===== config.mk =====
export PLATFORM = ihp-sg13g2
export DESIGN_NAME = slot_round_ctrl
export DESIGN_NICKNAME = d
export VERILOG_FILES = /design/src/rtl/slot_round_ctrl.sv
export SDC_FILE = /design/constraint.sdc
export NUM_CORES = 1
export LEC_CHECK = 0
export ABC_CLOCK_PERIOD_IN_PS = 2220
export BUFFER_PORTS_ARGS = -buffer_cell sg13g2_buf_4
export CORE_MARGIN = 18
export CORE_UTILIZATION = 39
export CTS_CLUSTER_DIAMETER = 50
export CTS_CLUSTER_SIZE = 4
export DETAILED_ROUTE_END_ITERATION = 16
export SLEW_MARGIN = 0
export SYNTH_ARGS = -nofsm -noshare
export SYNTH_HDL_FRONTEND = slang
export SYNTH_SLANG_ARGS = --single-unit

===== constraint.sdc =====
create_clock -name clk -period 2.22 [get_ports clk]
set_input_delay 0.555 -clock clk [delete_from_list [all_inputs] [get_ports clk]]
set_output_delay 0.555 -clock clk [all_outputs]
set_load 0.01 [all_outputs]

===== src/rtl/slot_round_ctrl.sv =====
// rtl/slot_round_ctrl.sv - slot machine round sequencer: bet debit, reel freeze schedule, scoring, payout
// Optional macro REEL_SKIP_EN: spin_req during SPIN freezes the lowest-indexed running reel early.
module slot_round_ctrl #(
  parameter int BET          = 10,
  parameter int START_CREDIT = 100,
  parameter int MAX_SCORE    = 9999,
  parameter int FIRST_STOP   = 2,
  parameter int STOP_GAP     = 1,
  parameter int PAY_FOUR     = 500,
  parameter int PAY_THREE    = 50,
  parameter int PAY_TWO_PAIR = 20,
  parameter int PAY_PAIR     = 10
) (
  input  logic        clk,
  input  logic        rst,
  input  logic        tick,
  input  logic        spin_req,
  input  logic [3:0]  reel0,
  input  logic [3:0]  reel1,
  input  logic [3:0]  reel2,
  input  logic [3:0]  reel3,
  output logic [3:0]  reel_stop,
  output logic        spinning,
  output logic [13:0] score,
  output logic        is_broke,
  output logic        payout_valid,
  output logic [13:0] last_win
);

  localparam logic [2:0] S_IDLE   = 3'd0;
  localparam logic [2:0] S_SPIN   = 3'd1;
  localparam logic [2:0] S_SETTLE = 3'd2;
  localparam logic [2:0] S_EVAL   = 3'd3;
  localparam logic [2:0] S_PAYOUT = 3'd4;

  localparam logic [13:0] BET_C   = 14'(BET);
  localparam logic [13:0] START_C = 14'(START_CREDIT);
  localparam logic [13:0] MAX_C   = 14'(MAX_SCORE);
  localparam logic [14:0] MAX_W   = 15'(MAX_SCORE);

  localparam logic [7:0] STOP_AT [4] = '{
    8'(FIRST_STOP),
    8'(FIRST_STOP + STOP_GAP),
    8'(FIRST_STOP + 2 * STOP_GAP),
    8'(FIRST_STOP + 3 * STOP_GAP)
  };

  logic [2:0]       state_q, state_d;
  logic [7:0]       tick_cnt_q, tick_cnt_d;
  logic [3:0]       reel_stop_q, reel_stop_d;
  logic             spinning_q, spinning_d;
  logic [13:0]      score_q, score_d;
  logic             is_broke_q, is_broke_d;
  logic             payout_valid_q, payout_valid_d;
  logic [13:0]      last_win_q, last_win_d;
  logic [13:0]      win_q, win_d;
  logic [3:0][3:0]  sym_q, sym_d;

  logic [7:0]  tick_inc;
  logic [3:0]  sched;
  logic [3:0]  skip;
  logic [2:0]  n_eq;
  logic [14:0] sum_w;

  always_comb begin
    tick_inc = (tick_cnt_q == 8'hFF) ? 8'hFF : tick_cnt_q + 8'd1;
    for (int i = 0; i < 4; i++) begin
      sched[i] = tick && (tick_inc == STOP_AT[i]);
    end
`ifdef REEL_SKIP_EN
    // ~x & (x+1) isolates the lowest clear bit, i.e. the lowest running reel
    skip = spin_req ? (~reel_stop_q & (reel_stop_q + 4'd1)) : 4'b0000;
`else
    skip = 4'b0000;
`endif
  end

  // Number of equal symbol pairs uniquely identifies the hand: 6/3/2/1/0
  always_comb begin
    n_eq = {2'b00, sym_q[0] == sym_q[1]} + {2'b00, sym_q[0] == sym_q[2]}
         + {2'b00, sym_q[0] == sym_q[3]} + {2'b00, sym_q[1] == sym_q[2]}
         + {2'b00, sym_q[1] == sym_q[3]} + {2'b00, sym_q[2] == sym_q[3]};
    sum_w = {1'b0, score_q} + {1'b0, win_q};
  end

  always_comb begin
    state_d        = state_q;
    tick_cnt_d     = tick_cnt_q;
    reel_stop_d    = reel_stop_q;
    spinning_d     = spinning_q;
    score_d        = score_q;
    payout_valid_d = 1'b0;
    last_win_d     = last_win_q;
    win_d          = win_q;
    sym_d          = sym_q;

    case (state_q)
      S_IDLE: begin
        if (spin_req && (score_q >= BET_C)) begin
          score_d     = score_q - BET_C;
          reel_stop_d = 4'b0000;
          spinning_d  = 1'b1;
          tick_cnt_d  = 8'd0;
          state_d     = S_SPIN;
        end
      end
      S_SPIN: begin
        if (tick) begin
          tick_cnt_d = tick_inc;
        end
        reel_stop_d = reel_stop_q | sched | skip;
        if (&reel_stop_d) begin
          state_d = S_SETTLE;
        end
      end
      S_SETTLE: begin
        sym_d   = {reel3, reel2, reel1, reel0};
        state_d = S_EVAL;
      end
      S_EVAL: begin
        case (n_eq)
          3'd6:    win_d = 14'(PAY_FOUR);
          3'd3:    win_d = 14'(PAY_THREE);
          3'd2:    win_d = 14'(PAY_TWO_PAIR);
          3'd1:    win_d = 14'(PAY_PAIR);
          default: win_d = 14'd0;
        endcase
        state_d = S_PAYOUT;
      end
      S_PAYOUT: begin
        score_d        = (sum_w > MAX_W) ? MAX_C : sum_w[13:0];
        last_win_d     = win_q;
        payout_valid_d = 1'b1;
        spinning_d     = 1'b0;
        state_d        = S_IDLE;
      end
      default: state_d = S_IDLE;
    endcase

    is_broke_d = score_d < BET_C;
  end

  always_ff @(posedge clk) begin
    if (rst) begin
      state_q        <= S_IDLE;
      tick_cnt_q     <= 8'd0;
      reel_stop_q    <= 4'b1111;
      spinning_q     <= 1'b0;
      score_q        <= START_C;
      is_broke_q     <= (START_C < BET_C);
      payout_valid_q <= 1'b0;
      last_win_q     <= 14'd0;
      win_q          <= 14'd0;
      sym_q          <= '0;
    end else begin
      state_q        <= state_d;
      tick_cnt_q     <= tick_cnt_d;
      reel_stop_q    <= reel_stop_d;
      spinning_q     <= spinning_d;
      score_q        <= score_d;
      is_broke_q     <= is_broke_d;
      payout_valid_q <= payout_valid_d;
      last_win_q     <= last_win_d;
      win_q          <= win_d;
      sym_q          <= sym_d;
    end
  end

  assign reel_stop    = reel_stop_q;
  assign spinning     = spinning_q;
  assign score        = score_q;
  assign is_broke     = is_broke_q;
  assign payout_valid = payout_valid_q;
  assign last_win     = last_win_q;

endmodule


# After elaboration in Yosys (flattened, before gate mapping)
# Index checks and enable logic that the tools add are counted.
op_classes:
  n_addsub: 8
  n_lt_le_gt_ge: 3
  n_eq_ne: 22
  muxes: 16
  bitwise: 1
  n_reduce_logical: 13
ops:
  columns: ["cell", "n"]
  rows:
  - ["9-bit one-hot mux with 4 select lines", 1]
  - ["14-bit two-way mux", 2]
  - ["14-bit one-hot mux with 2 select lines", 1]
  - ["4-bit == test", 6]
  - ["8-bit two-way mux", 3]
  - ["8-bit by 2-bit == test with 1-bit output, second input constant", 2]
  - ["8-bit by 3-bit == test with 1-bit output, second input constant", 2]
  - ["8-bit one-hot mux with 2 select lines", 1]
  - ["14-bit by 14-bit adder with 15-bit output", 1]
  - ["15-bit by 14-bit greater-than comparator with 1-bit output, second input constant", 1]
  - ["14-bit by 4-bit >= comparator with 1-bit output, second input constant", 1]
  - ["14-bit by 4-bit < comparator with 1-bit output, second input constant", 1]
  - ["14-bit by 4-bit subtractor with 14-bit output, second input constant", 1]
  - ["3-bit by 2-bit == test with 1-bit output, second input constant", 4]
  - ["3-bit one-hot mux with 4 select lines", 1]
  - ["3-bit by 1-bit adder with 3-bit output", 3]
  - ["8-bit by 1-bit adder with 8-bit output, second input constant", 1]
  - ["8-bit == test, second input constant", 1]
  - ["4-bit one-hot mux with 2 select lines", 1]
  - ["3-bit by 1-bit == test with 1-bit output, second input constant", 2]
  - ["3-bit == test, second input constant", 2]
  - ["3-bit two-way mux", 2]
  - ["2-bit != test, second input constant", 3]
  - ["2-bit AND reduction", 3]
  - ["11 further kinds", 17]
totals:
  register_bits: 76
  inputBits: 20
  output_inout_bits: 35
  elab_cells: 76

# Depth between registers and ports, before layout
# Gate-level depths: netlist of run 1.
depth:
  depth_word: 8
  mapped_depth: 14
  mapped_depth_nobuf: 10

# Least setup slack after synthesis of run 1
# OpenSTA, ideal clock, no wires.
synth_path:
  path_kind: "register to register"
  start: "register score_q[2] (netlist: score[2])"
  end: "register is_broke_q (netlist: is_broke)"
  setup_ps: 136
  arrival_ps: 1598
  required_ps: 2084
  path_slack_ps: 486
  stages_incl_launch_ff: 14
  path_buffers: 3
  synth_period_minus_slack_ps: 1734
  path_cell_list: "dfrbpq_1 > buf_8 > a22oi_1 > buf_4 > o21ai_1 > nand4_1 > and3_1 > buf_4 > or4_1 > a22oi_1 > nor2_2 > a221oi_1 > a21oi_1 > nor4_2"
synth_between:
  elab_chain_len: 5
  word_cells_on_any_way: 9
  classes_between: "add/sub (2); order compare (3); mux (3); reduce/logical (1)"
synth_rtl:
  columns: ["element", "line", "source"]
  rows:
  - ["from (decl)", "52", "logic [13:0] score_q, score_d;"]
  - ["from (signal assigned)", "160", "score_q <= score_d;"]
  - ["14-bit by 14-bit adder with 15-bit output or 14-bit by 4-bit >= comparator with 1-bit output (tied branches)", "83, 99", null]
  - ["15-bit by 14-bit greater-than comparator with 1-bit output or 1-bit logical AND (tied branches)", "131, 99", null]
  - ["14-bit two-way mux, on equally long branches", "131, 99", null]
  - ["14-bit one-hot mux with 2 select lines (*)", "97", "case (state_q)"]
  - ["14-bit by 4-bit < comparator with 1-bit output (*)", "140", "is_broke_d = score_d < BET_C;"]
  - ["to (signal assigned)", "150", "is_broke_q <= (START_C < BET_C);"]
  - ["to (signal assigned)", "161", "is_broke_q <= is_broke_d;"]
  - ["to (decl)", "53", "logic is_broke_q, is_broke_d;"]
# Every way passes the cells marked *; elsewhere a longest branch is shown, timed or not.
# A chain may end at the register's enable or synchronous reset.

# Final worst setup path of run 1
# Ends and elaborated chain as after synthesis.

==> flow_summary.json, run 1 <==
{
  "core_um2": 19800,
  "grt_pass1_vias": 4196,
  "drive_above_1_share": 0.111,
  "r2r-end": "is_broke",
  "metal3_length_mm": 6.88,
  "cts.sinks": 60,
  "power_density_nw_per_um2": 429,
  "die-area_um2": 31700,
  "rsz0062_at_grt": "false",
  "rows": 37,
  "post_cts_resized": 0,
  "antenna_found_initial": 0,
  "cts_made_buffers": 17,
  "drt_iter0_drc": 271,
  "skew_ns": 0.00960,
  "end_kind": "register",
  "critPathLaunchType": "register",
  "hp-class": "reg2reg",
  "start_util": 0.397,
  "violations": "max-fanout violations",
  "tritoncts": "done",
  "synth_seq_cells": 60,
  "fin_util": 0.479,
  "peakVddDrop_uv": 7800,
  "ant_nets": 0,
  "cts_buffer_depth": 2,
  "drv_cap": 0,
  "setup_viol": 0,
  "die_h_um": 178,
  "max_slew_margin": 0.841,
  "place_ws_ns": 0.238,
  "cts_setup_buffers": 0,
  "first_pass_iters": 4,
  "crit_required_ns": 2.37,
  "io_buffer_count": 48,
  "crit_type": "reg2reg",
  "vias": 4032,
  "syn_inst": 571,
  "worstRegToRegCells": 10,
  "finalMaxSlewViolations": 0,
  "nets": 700,
  "yosysSeqAreaShare": 0.374,
  "avgSynthCellArea_um2": 13.8,
  "hold_buffers": 0,
  "drc_errors": 0,
  "leakagePower_uw": 0.692,
  "vias_per_cell": 5.91,
  "holdPathEnd": "last_win[1]",
  "clkTransAtPathRegs_ns": 0.03,
  "grt.total_usage": 0.0717,
  "synth_cell_type_count": 37,
  "tightest_slew_ns": 0.398,
  "place.gp.congestion": 0.497,
  "r2r-start": "score[2]",
  "drv_fanout": 1,
  "holdPathStages": 2,
  "top_level_ports": 55,
  "cp_max_fo": 8,
  "reg2reg_slack_ns": 0.23,
  "wl_per_cell_um": 23.1,
  "cts_max_level": 4,
  "clockRootBuffer": "buf_8",
  "nFillCells": 1211,
  "hold_viol": 0,
  "fin_crit_sh": 0.895,
  "yosysWarnings": 1,
  "grt-ovfl-total": 0,
  "die_w_um": 178,
  "min_from": "last_win[1]",
  "grt_max_degree": 17,
  "min_period_ns": 1.99,
  "metal2Wirelength_mm": 8.36,
  "antenna_cells": 0,
  "grt_pass1_wl_mm": 26.1,
  "clkLatencyLatePin_ns": 0.29,
  "timing.setup.tns_ns": 0,
  "metal4_length_um": 539,
  "dpl.hpwl_mm": 12.5,
  "tapCellCount": 0,
  "area_growth_pct": 20.7,
  "syn-cell-area_um2": 7860,
  "fmax_mhz": 504,
  "crit_arrival_ns": 2.13,
  "status": "finished, violations left",
  "setup_ws_ns": 0.234,
  "wl_mm": 15.8
}
-- layout by cell type (no fill, tap or decap), types with 3 or more instances in the layout --
cell type,instances
nor4_1,6
nand4_1,10
a22oi_1,17
nand2b_1,11
a21oi_1,54
dfrbpq_1,60
nand2_1,75
inv_1,29
a221oi_1,6
buf_4,49
buf_1,31
and3_1,7
nand3b_1,7
nor2_1,46
xnor2_1,25
tiehi,60
tielo,6
and2_1,18
xor2_1,23
nand3_1,19
a21o_1,10
nor2b_1,7
or2_1,5
o21ai_1,50
nor2_2,3
buf_16,16
nor3_1,16
-- cells by family after synthesis --
logic type | count (synthesis) | share of synthesized area
compound gates | 137 | 0.171
xor+xnor | 48 | 0.0886
buf+inv | 79 | 0.0870
flops | 60 | 0.374
mux | 3 | 0.00716
other cells | 2 | 0.00185
simple gates | 242 | 0.271
-- cell type report --
cell class | instances | area [um^2] | area share
Inverter | 25 | 136 | 0.0143
Multi-Input combinational cell | 430 | 4220 | 0.445
Sequential cell | 60 | 2940 | 0.310
Clock buffer | 17 | 749 | 0.0790
Clock inverter | 4 | 21.8 | 0.00230
Tie cell | 66 | 479 | 0.0505
Timing Repair Buffer | 80 | 936 | 0.0987
-- Yosys cell counts (all sizes together) --
library cell | count | share of area
nor4 | 8 | 0.014
xnor2 | 25 | 0.046
nand3 | 19 | 0.022
nor2b | 7 | 0.0081
buf | 54 | 0.070
tielo | 1 | 0.00092
nand2b | 12 | 0.015
and2 | 18 | 0.021
and3 | 7 | 0.011
tiehi | 1 | 0.00092
inv | 25 | 0.017
mux2 | 3 | 0.0072
or2 | 6 | 0.0072
a22oi | 17 | 0.023
dfrbpq | 60 | 0.37
a21o | 10 | 0.016
nand4 | 10 | 0.014
a221oi | 6 | 0.011
nand2 | 77 | 0.072
o21ai | 50 | 0.058
nand3b | 7 | 0.011
nor3 | 16 | 0.018
a21oi | 54 | 0.062
xor2 | 23 | 0.042
or3 | 2 | 0.0032
nor2 | 49 | 0.047
and4 | 2 | 0.0037
or4 | 2 | 0.0037
-- metal layers --
| layer | global-route usage | vias to the layer above | part of all wire |
|---|---|---|---|
| Metal5 | 0 | - | 0 |
| Metal4 | 0.000859 | 0 | 0.034 |
| Metal3 | 0.110 | 89 | 0.44 |
| Metal2 | 0.184 | 1816 | 0.53 |
| Metal1 | - | 2127 | - |
-- worst max-delay path, cell delays in order (launching register included) --
cell      delay [ns]
dfrbpq_1        0.26
a22oi_1         0.18
o21ai_1         0.19
nand4_1         0.15
a22oi_1         0.29
xnor2_1         0.13
a21o_1          0.14
o21ai_1         0.15
nand2b_2        0.09
a21o_1          0.15
nor4_2          0.13
-- sequential cells by signal, indices dropped and copies added, names as in the netlist --
name / count
spinning: 1
is_broke: 1
tick_cnt_q: 8
last_win: 6
reel_stop: 4
sym_q: 16
payout_valid: 1
win_q: 6
score: 14
state_q: 3
-- how the worst max path moves through the flow --
stage,start,endpoint,slack [ns],cells after the start
finish,score[2],is_broke,0.23,10
global route,score[2],is_broke,0.04,10
global placement,score[2],is_broke,0.31,10
CTS,score[2],is_broke,0.23,10
floorplan,score[2],is_broke,0.49,13
detailed placement,score[2],is_broke,0.24,10
-- stage by stage --
step | total power, uW | cells | instance area [um^2] | hold WS [ns]
after detailed placement | 2570 | 661 | 8710 | 0.296
after CTS | 4100 | 682 | 9480 | 0.304
after floorplan | 2380 | 635 | 8320 | 0.283
after global placement | 2550 | 661 | 8710 | 0.290
after global routing | 4270 | 682 | 9480 | 0.319
final | 4070 | 682 | 9480 | 0.298
-- power breakdown --
part / internal, uW / total (uW) / switching [uW]
registers: 1590 / 1690 / 97.8
clock network: 1080 / 1500 / 417
logic: 367 / 875 / 509
No activity file was read; power rests on OpenSTA's default activity.
==> run 2: changes to the inputs <==
CORE_ASPECT_RATIO = 0.7   (was default)
CORE_MARGIN = default   (was 18)
SLEW_MARGIN = 20   (was 0)
==> flow_summary.json, run 2 (synthesis results as in run 1) <==
{
  "status": "finished, violations left",
  "violations": "max-fanout violations",
  "max_slew_margin": 0.838,
  "metal3_length_mm": 7.80,
  "wl_per_cell_um": 23.6,
  "hold_buffers": 0,
  "cp_cell_sequence": "a22oi_1 > o21ai_1 > buf_1 > buf_1 > nand4_1 > a22oi_1 > buf_2 > inv_1 > nor3_1 > o21ai_1 > nand4_1 > nand4_1 > nor4_2",
  "vias": 4052,
  "tapCellCount": 0,
  "cpMostUsedCell": "nand4_1",
  "stdcell_count": 688,
  "ant_nets": 0,
  "timing.setup.tns_ns": 0,
  "metal2Wirelength_mm": 7.87,
  "wl_mm": 16.2,
  "cts.sinks": 60,
  "drt_iter0_drc": 248,
  "end_kind": "register",
  "internal-power_uw": 3050,
  "clockRootBuffer": "buf_8",
  "grt_max_degree": 17,
  "crit_required_ns": 2.38,
  "die_h_um": 154,
  "cts_max_level": 4,
  "combPwrFrac": 0.220,
  "die_w_um": 205,
  "peakVddDrop_uv": 3590,
  "p_seq_frac": 0.414,
  "r2r-start": "win_q[2]",
  "drv_fanout": 1,
  "cp_max_fo": 5,
  "area_growth_pct": 21.2,
  "antenna_found_initial": 0,
  "drv_cap": 0,
  "metal4_length_um": 553,
  "power.switching_uw": 1040,
  "rows": 31,
  "nets": 706,
  "io_buffer_count": 48,
  "clkLatencyLatePin_ns": 0.30,
  "worstRegToRegCells": 13,
  "pwr-share-clk": 0.366,
  "cts_buffer_depth": 2,
  "grt.total_usage": 0.0724,
  "slowest_stage": "dfrbpq_1",
  "fmax_mhz": 491,
  "setup_viol": 0,
  "nFillCells": 1209,
  "fin_util": 0.481,
  "holdWs_ns": 0.296,
  "grt_pass1_wl_mm": 26.3,
  "min_period_ns": 2.04,
  "rsz0062_at_grt": "false",
  "crit_arrival_ns": 2.19,
  "layout_common_cells": "75 x nand2_1, 60 x tiehi, 59 x dfrbpq_1, 54 x a21oi_1, 50 x o21ai_1",
  "cts_made_buffers": 17,
  "place_ws_ns": 0.174,
  "top_level_ports": 55,
  "critPathLaunchType": "register",
  "clkTransAtPathRegs_ns": 0.03,
  "antenna_cells": 0,
  "p_sw_frac": 0.255,
  "final_common_cell": "nand2_1",
  "grt-ovfl-total": 0,
  "startpoint": "win_q[2]",
  "place.gp.congestion": 0.496,
  "dpl.hpwl_mm": 12.9,
  "fin_crit_sh": 0.917,
  "drc_errors": 0,
  "grt_pass1_vias": 4168,
  "tritoncts": "done",
  "power_density_nw_per_um2": 429,
  "core_um2": 19800,
  "leakagePower_uw": 0.688,
  "hold_viol": 0,
  "r2r-end": "is_broke",
  "first_pass_iters": 4,
  "finalMaxSlewViolations": 0,
  "dp.cells": 660,
  "regMostFlops": "sym_q",
  "cp-endpoint": "is_broke",
  "tightest_slew_ns": 0.407,
  "start_util": 0.397,
  "largest_register_ffs": 16,
  "skew_ns": 0.00275,
  "vias_per_cell": 5.89,
  "die-area_um2": 31500,
  "reg2reg_slack_ns": 0.18,
  "drive_above_1_share": 0.113,
  "cpPeakStageDelay_ns": 0.24,
  "hp-class": "reg2reg",
  "crit_type": "reg2reg",
  "setup_ws_ns": 0.184
}
## run 2: changes by cell type in the layout (fill, tap and decap cells not counted), sizes merged
cell  change
buf       +6
## run 2: worst min-delay path by stage
| stage | from | to | slack (ns) | depth (start not counted) |
|---|---|---|---|---|
| floorplan | tick_cnt_q[7] | tick_cnt_q[7] | 0.28 | 2 |
| global placement | score[0] | score[0] | 0.29 | 2 |
| detailed placement | score[0] | score[0] | 0.29 | 2 |
| CTS | score[0] | score[0] | 0.30 | 2 |
| global route | last_win[4] | last_win[4] | 0.32 | 2 |
| finish | score[0] | score[0] | 0.30 | 2 |
## run 2: cell type report
class / count / area [um^2] / area share
tie: 66 / 479 / 0.0503
multi-input combinational: 430 / 4220 / 0.443
sequential: 60 / 2940 / 0.309
clock buffer: 17 / 749 / 0.0787
timing repair buffer: 86 / 976 / 0.102
clock inverter: 4 / 21.8 / 0.00229
inverter: 25 / 136 / 0.0143
## run 2: through the flow
step | instance area (um^2) | total power [uW]
after floorplan | 8320 | 2380
after global placement | 8700 | 2550
after detailed placement | 8700 | 2580
after CTS | 9470 | 4090
after global routing | 9530 | 4290
final | 9530 | 4090
## run 2: timing repair
| item | 4_1_cts | 5_1_grt |
|---|---|---|
| setup buffers | 0 | 7 |
| endpoints found under the setup margin | 0 | 1 |
| gates resized for setup | 0 | 1 |
## run 2: per-layer routing
| layer | vias to the layer above | part of all wire | GRT usage |
|---|---|---|---|
| Metal4 | 0 | 0.034 | 0.000428 |
| Metal2 | 1814 | 0.49 | 0.166 |
| Metal5 | - | 0 | 0 |
| Metal3 | 101 | 0.48 | 0.127 |
| Metal1 | 2137 | - | - |
## run 2: power groups by stage
stage	clock, uW	combinational (uW)	sequential (uW)
after floorplan	0	717	1660
after global placement	0	853	1700
after detailed placement	0	874	1710
after CTS	1520	878	1690
after global routing	1580	1000	1710
final	1500	899	1690
## run 2: critical path: cells and delay by family (launching register included)
family,cells,cell delay [ns]
compound gates,4,0.62
buf+inv,4,0.40
flops,1,0.24
simple gates,5,0.63
==> run 3: changes to the inputs <==
PLACE_DENSITY = 0.69   (was default)
==> flow_summary.json, run 3 (synthesis results as in run 1) <==
{
  "nets": 706,
  "clkLatencyLatePin_ns": 0.30,
  "status": "finished, violations left",
  "power_density_nw_per_um2": 431,
  "die-area_um2": 31500,
  "wl_per_cell_um": 23.6,
  "finalMaxSlewViolations": 0,
  "antenna_found_initial": 0,
  "fin_crit_sh": 0.934,
  "crit_required_ns": 2.38,
  "cts_max_level": 4,
  "metal2Wirelength_mm": 7.53,
  "slowest_stage": "dfrbpq_1",
  "final_common_cell": "nand2_1",
  "cp_max_fo": 7,
  "max_slew_margin": 0.818,
  "grt.total_usage": 0.0716,
  "crit_type": "reg2reg",
  "cts_made_buffers": 17,
  "grt_pass1_wl_mm": 26.0,
  "cts.sinks": 60,
  "cpPeakStageDelay_ns": 0.27,
  "cp_cell_sequence": "a22oi_1 > o21ai_1 > nand4_1 > and3_1 > or4_1 > a22oi_1 > buf_1 > o21ai_1 > o21ai_1 > a21oi_1 > nor4_2",
  "vias": 4233,
  "metal3_length_mm": 7.91,
  "place_ws_ns": 0.129,
  "tritoncts": "done",
  "grt_pass1_vias": 4214,
  "drc_errors": 0,
  "setup_ws_ns": 0.146,
  "area_growth_pct": 21.2,
  "critPathLaunchType": "register",
  "metal4_length_um": 731,
  "internal-power_uw": 3040,
  "drv_cap": 0,
  "pwr-share-clk": 0.367,
  "power.switching_uw": 1060,
  "grt_max_degree": 17,
  "regMostFlops": "sym_q",
  "drv_fanout": 1,
  "setup_viol": 0,
  "p_seq_frac": 0.412,
  "holdPathStages": 2,
  "combPwrFrac": 0.221,
  "cts_buffer_depth": 2,
  "grt-ovfl-total": 0,
  "largest_register_ffs": 16,
  "leakagePower_uw": 0.696,
  "place.gp.congestion": 0.496,
  "core_um2": 19800,
  "drive_above_1_share": 0.115,
  "tapCellCount": 0,
  "worstRegToRegCells": 11,
  "hp-class": "reg2reg",
  "crit_arrival_ns": 2.23,
  "vias_per_cell": 6.15,
  "end_kind": "register",
  "drt_iter0_drc": 226,
  "antenna_cells": 0,
  "holdWs_ns": 0.296,
  "die_w_um": 205,
  "ant_nets": 0,
  "io_buffer_count": 48,
  "clkTransAtPathRegs_ns": 0.03,
  "cpMostUsedCell": "o21ai_1",
  "wl_mm": 16.2,
  "top_level_ports": 55,
  "first_pass_iters": 5,
  "violations": "max-fanout violations",
  "p_sw_frac": 0.258,
  "rows": 31,
  "min_period_ns": 2.07,
  "clockRootBuffer": "buf_8",
  "skew_ns": 0.00475,
  "peakVddDrop_uv": 5940,
  "dpl.hpwl_mm": 12.9,
  "die_h_um": 154,
  "start_util": 0.397,
  "nFillCells": 1168,
  "fmax_mhz": 482,
  "hold_viol": 0,
  "layout_common_cells": "75 x nand2_1, 60 x dfrbpq_1, 60 x tiehi, 54 x a21oi_1, 50 x o21ai_1",
  "tightest_slew_ns": 0.456
}
==> run 3: cell count changes in the layout (fill, tap and decap cells not counted) <==
cell and delta:
buf_1 -2, buf_2 +2, dfrbpq_1 +1, dfrbpq_2 -1
==> run 3: power by group through the flow <==
| stage | sequential, uW | combinational [uW] | clock (uW) |
|---|---|---|---|
| CTS | 1690 | 889 | 1520 |
| global route | 1700 | 1000 | 1570 |
| floorplan | 1660 | 717 | 0 |
| detailed placement | 1700 | 883 | 0 |
| finish | 1690 | 908 | 1500 |
| global placement | 1700 | 852 | 0 |
==> run 3: worst paths after layout <==
path              end  startpoint  slack, ns
min          score[0]    score[0]       0.30
max          is_broke    score[2]       0.15
min reg2reg  score[0]    score[0]       0.30
max reg2reg  is_broke    score[2]       0.15
==> run 3: timing repair <==
action,4_1_cts,5_1_grt
setup endpoints to repair,0,1
hold buffers,0,0
setup buffers,0,6
gates resized for setup,0,0
==> run 3: per-stage QoR <==
stage	area (um^2)	utilization	total power, uW	instances	setup TNS [ns]
6_report	9530	0.481	4100	688	0
5_1_grt	9530	0.481	4280	688	-0.0000597
4_1_cts	9480	0.479	4100	682	0
3_5_place_dp	8710	0.440	2590	661	0
3_3_place_gp	8710	0.440	2550	661	0
2_1_floorplan	8320	-	2380	635	0
==> run 3: critical path, delay by kind of cell, from the launching register on <==
family          cells  cell delay [ns]
compound gates      6             0.91
buf+inv             1             0.12
simple gates        4             0.64
flops               1             0.27
==> run 3: per-layer routing <==
metal   GRT usage  share of wire
Metal5          0         0.0020
Metal4    0.00214          0.045
Metal3      0.123           0.49
Metal2      0.165           0.46
==> run 3: final cells by class <==
| class | instances | area (um^2) | share of cell area |
|---|---|---|---|
| multi-input cells | 430 | 4220 | 0.443 |
| flip-flops and latches | 60 | 2940 | 0.309 |
| repair buffers | 86 | 980 | 0.103 |
| clock buffers | 17 | 749 | 0.0787 |
| tie cells | 66 | 479 | 0.0503 |
| inverters | 25 | 136 | 0.0143 |
| clock inverters | 4 | 21.8 | 0.00229 |
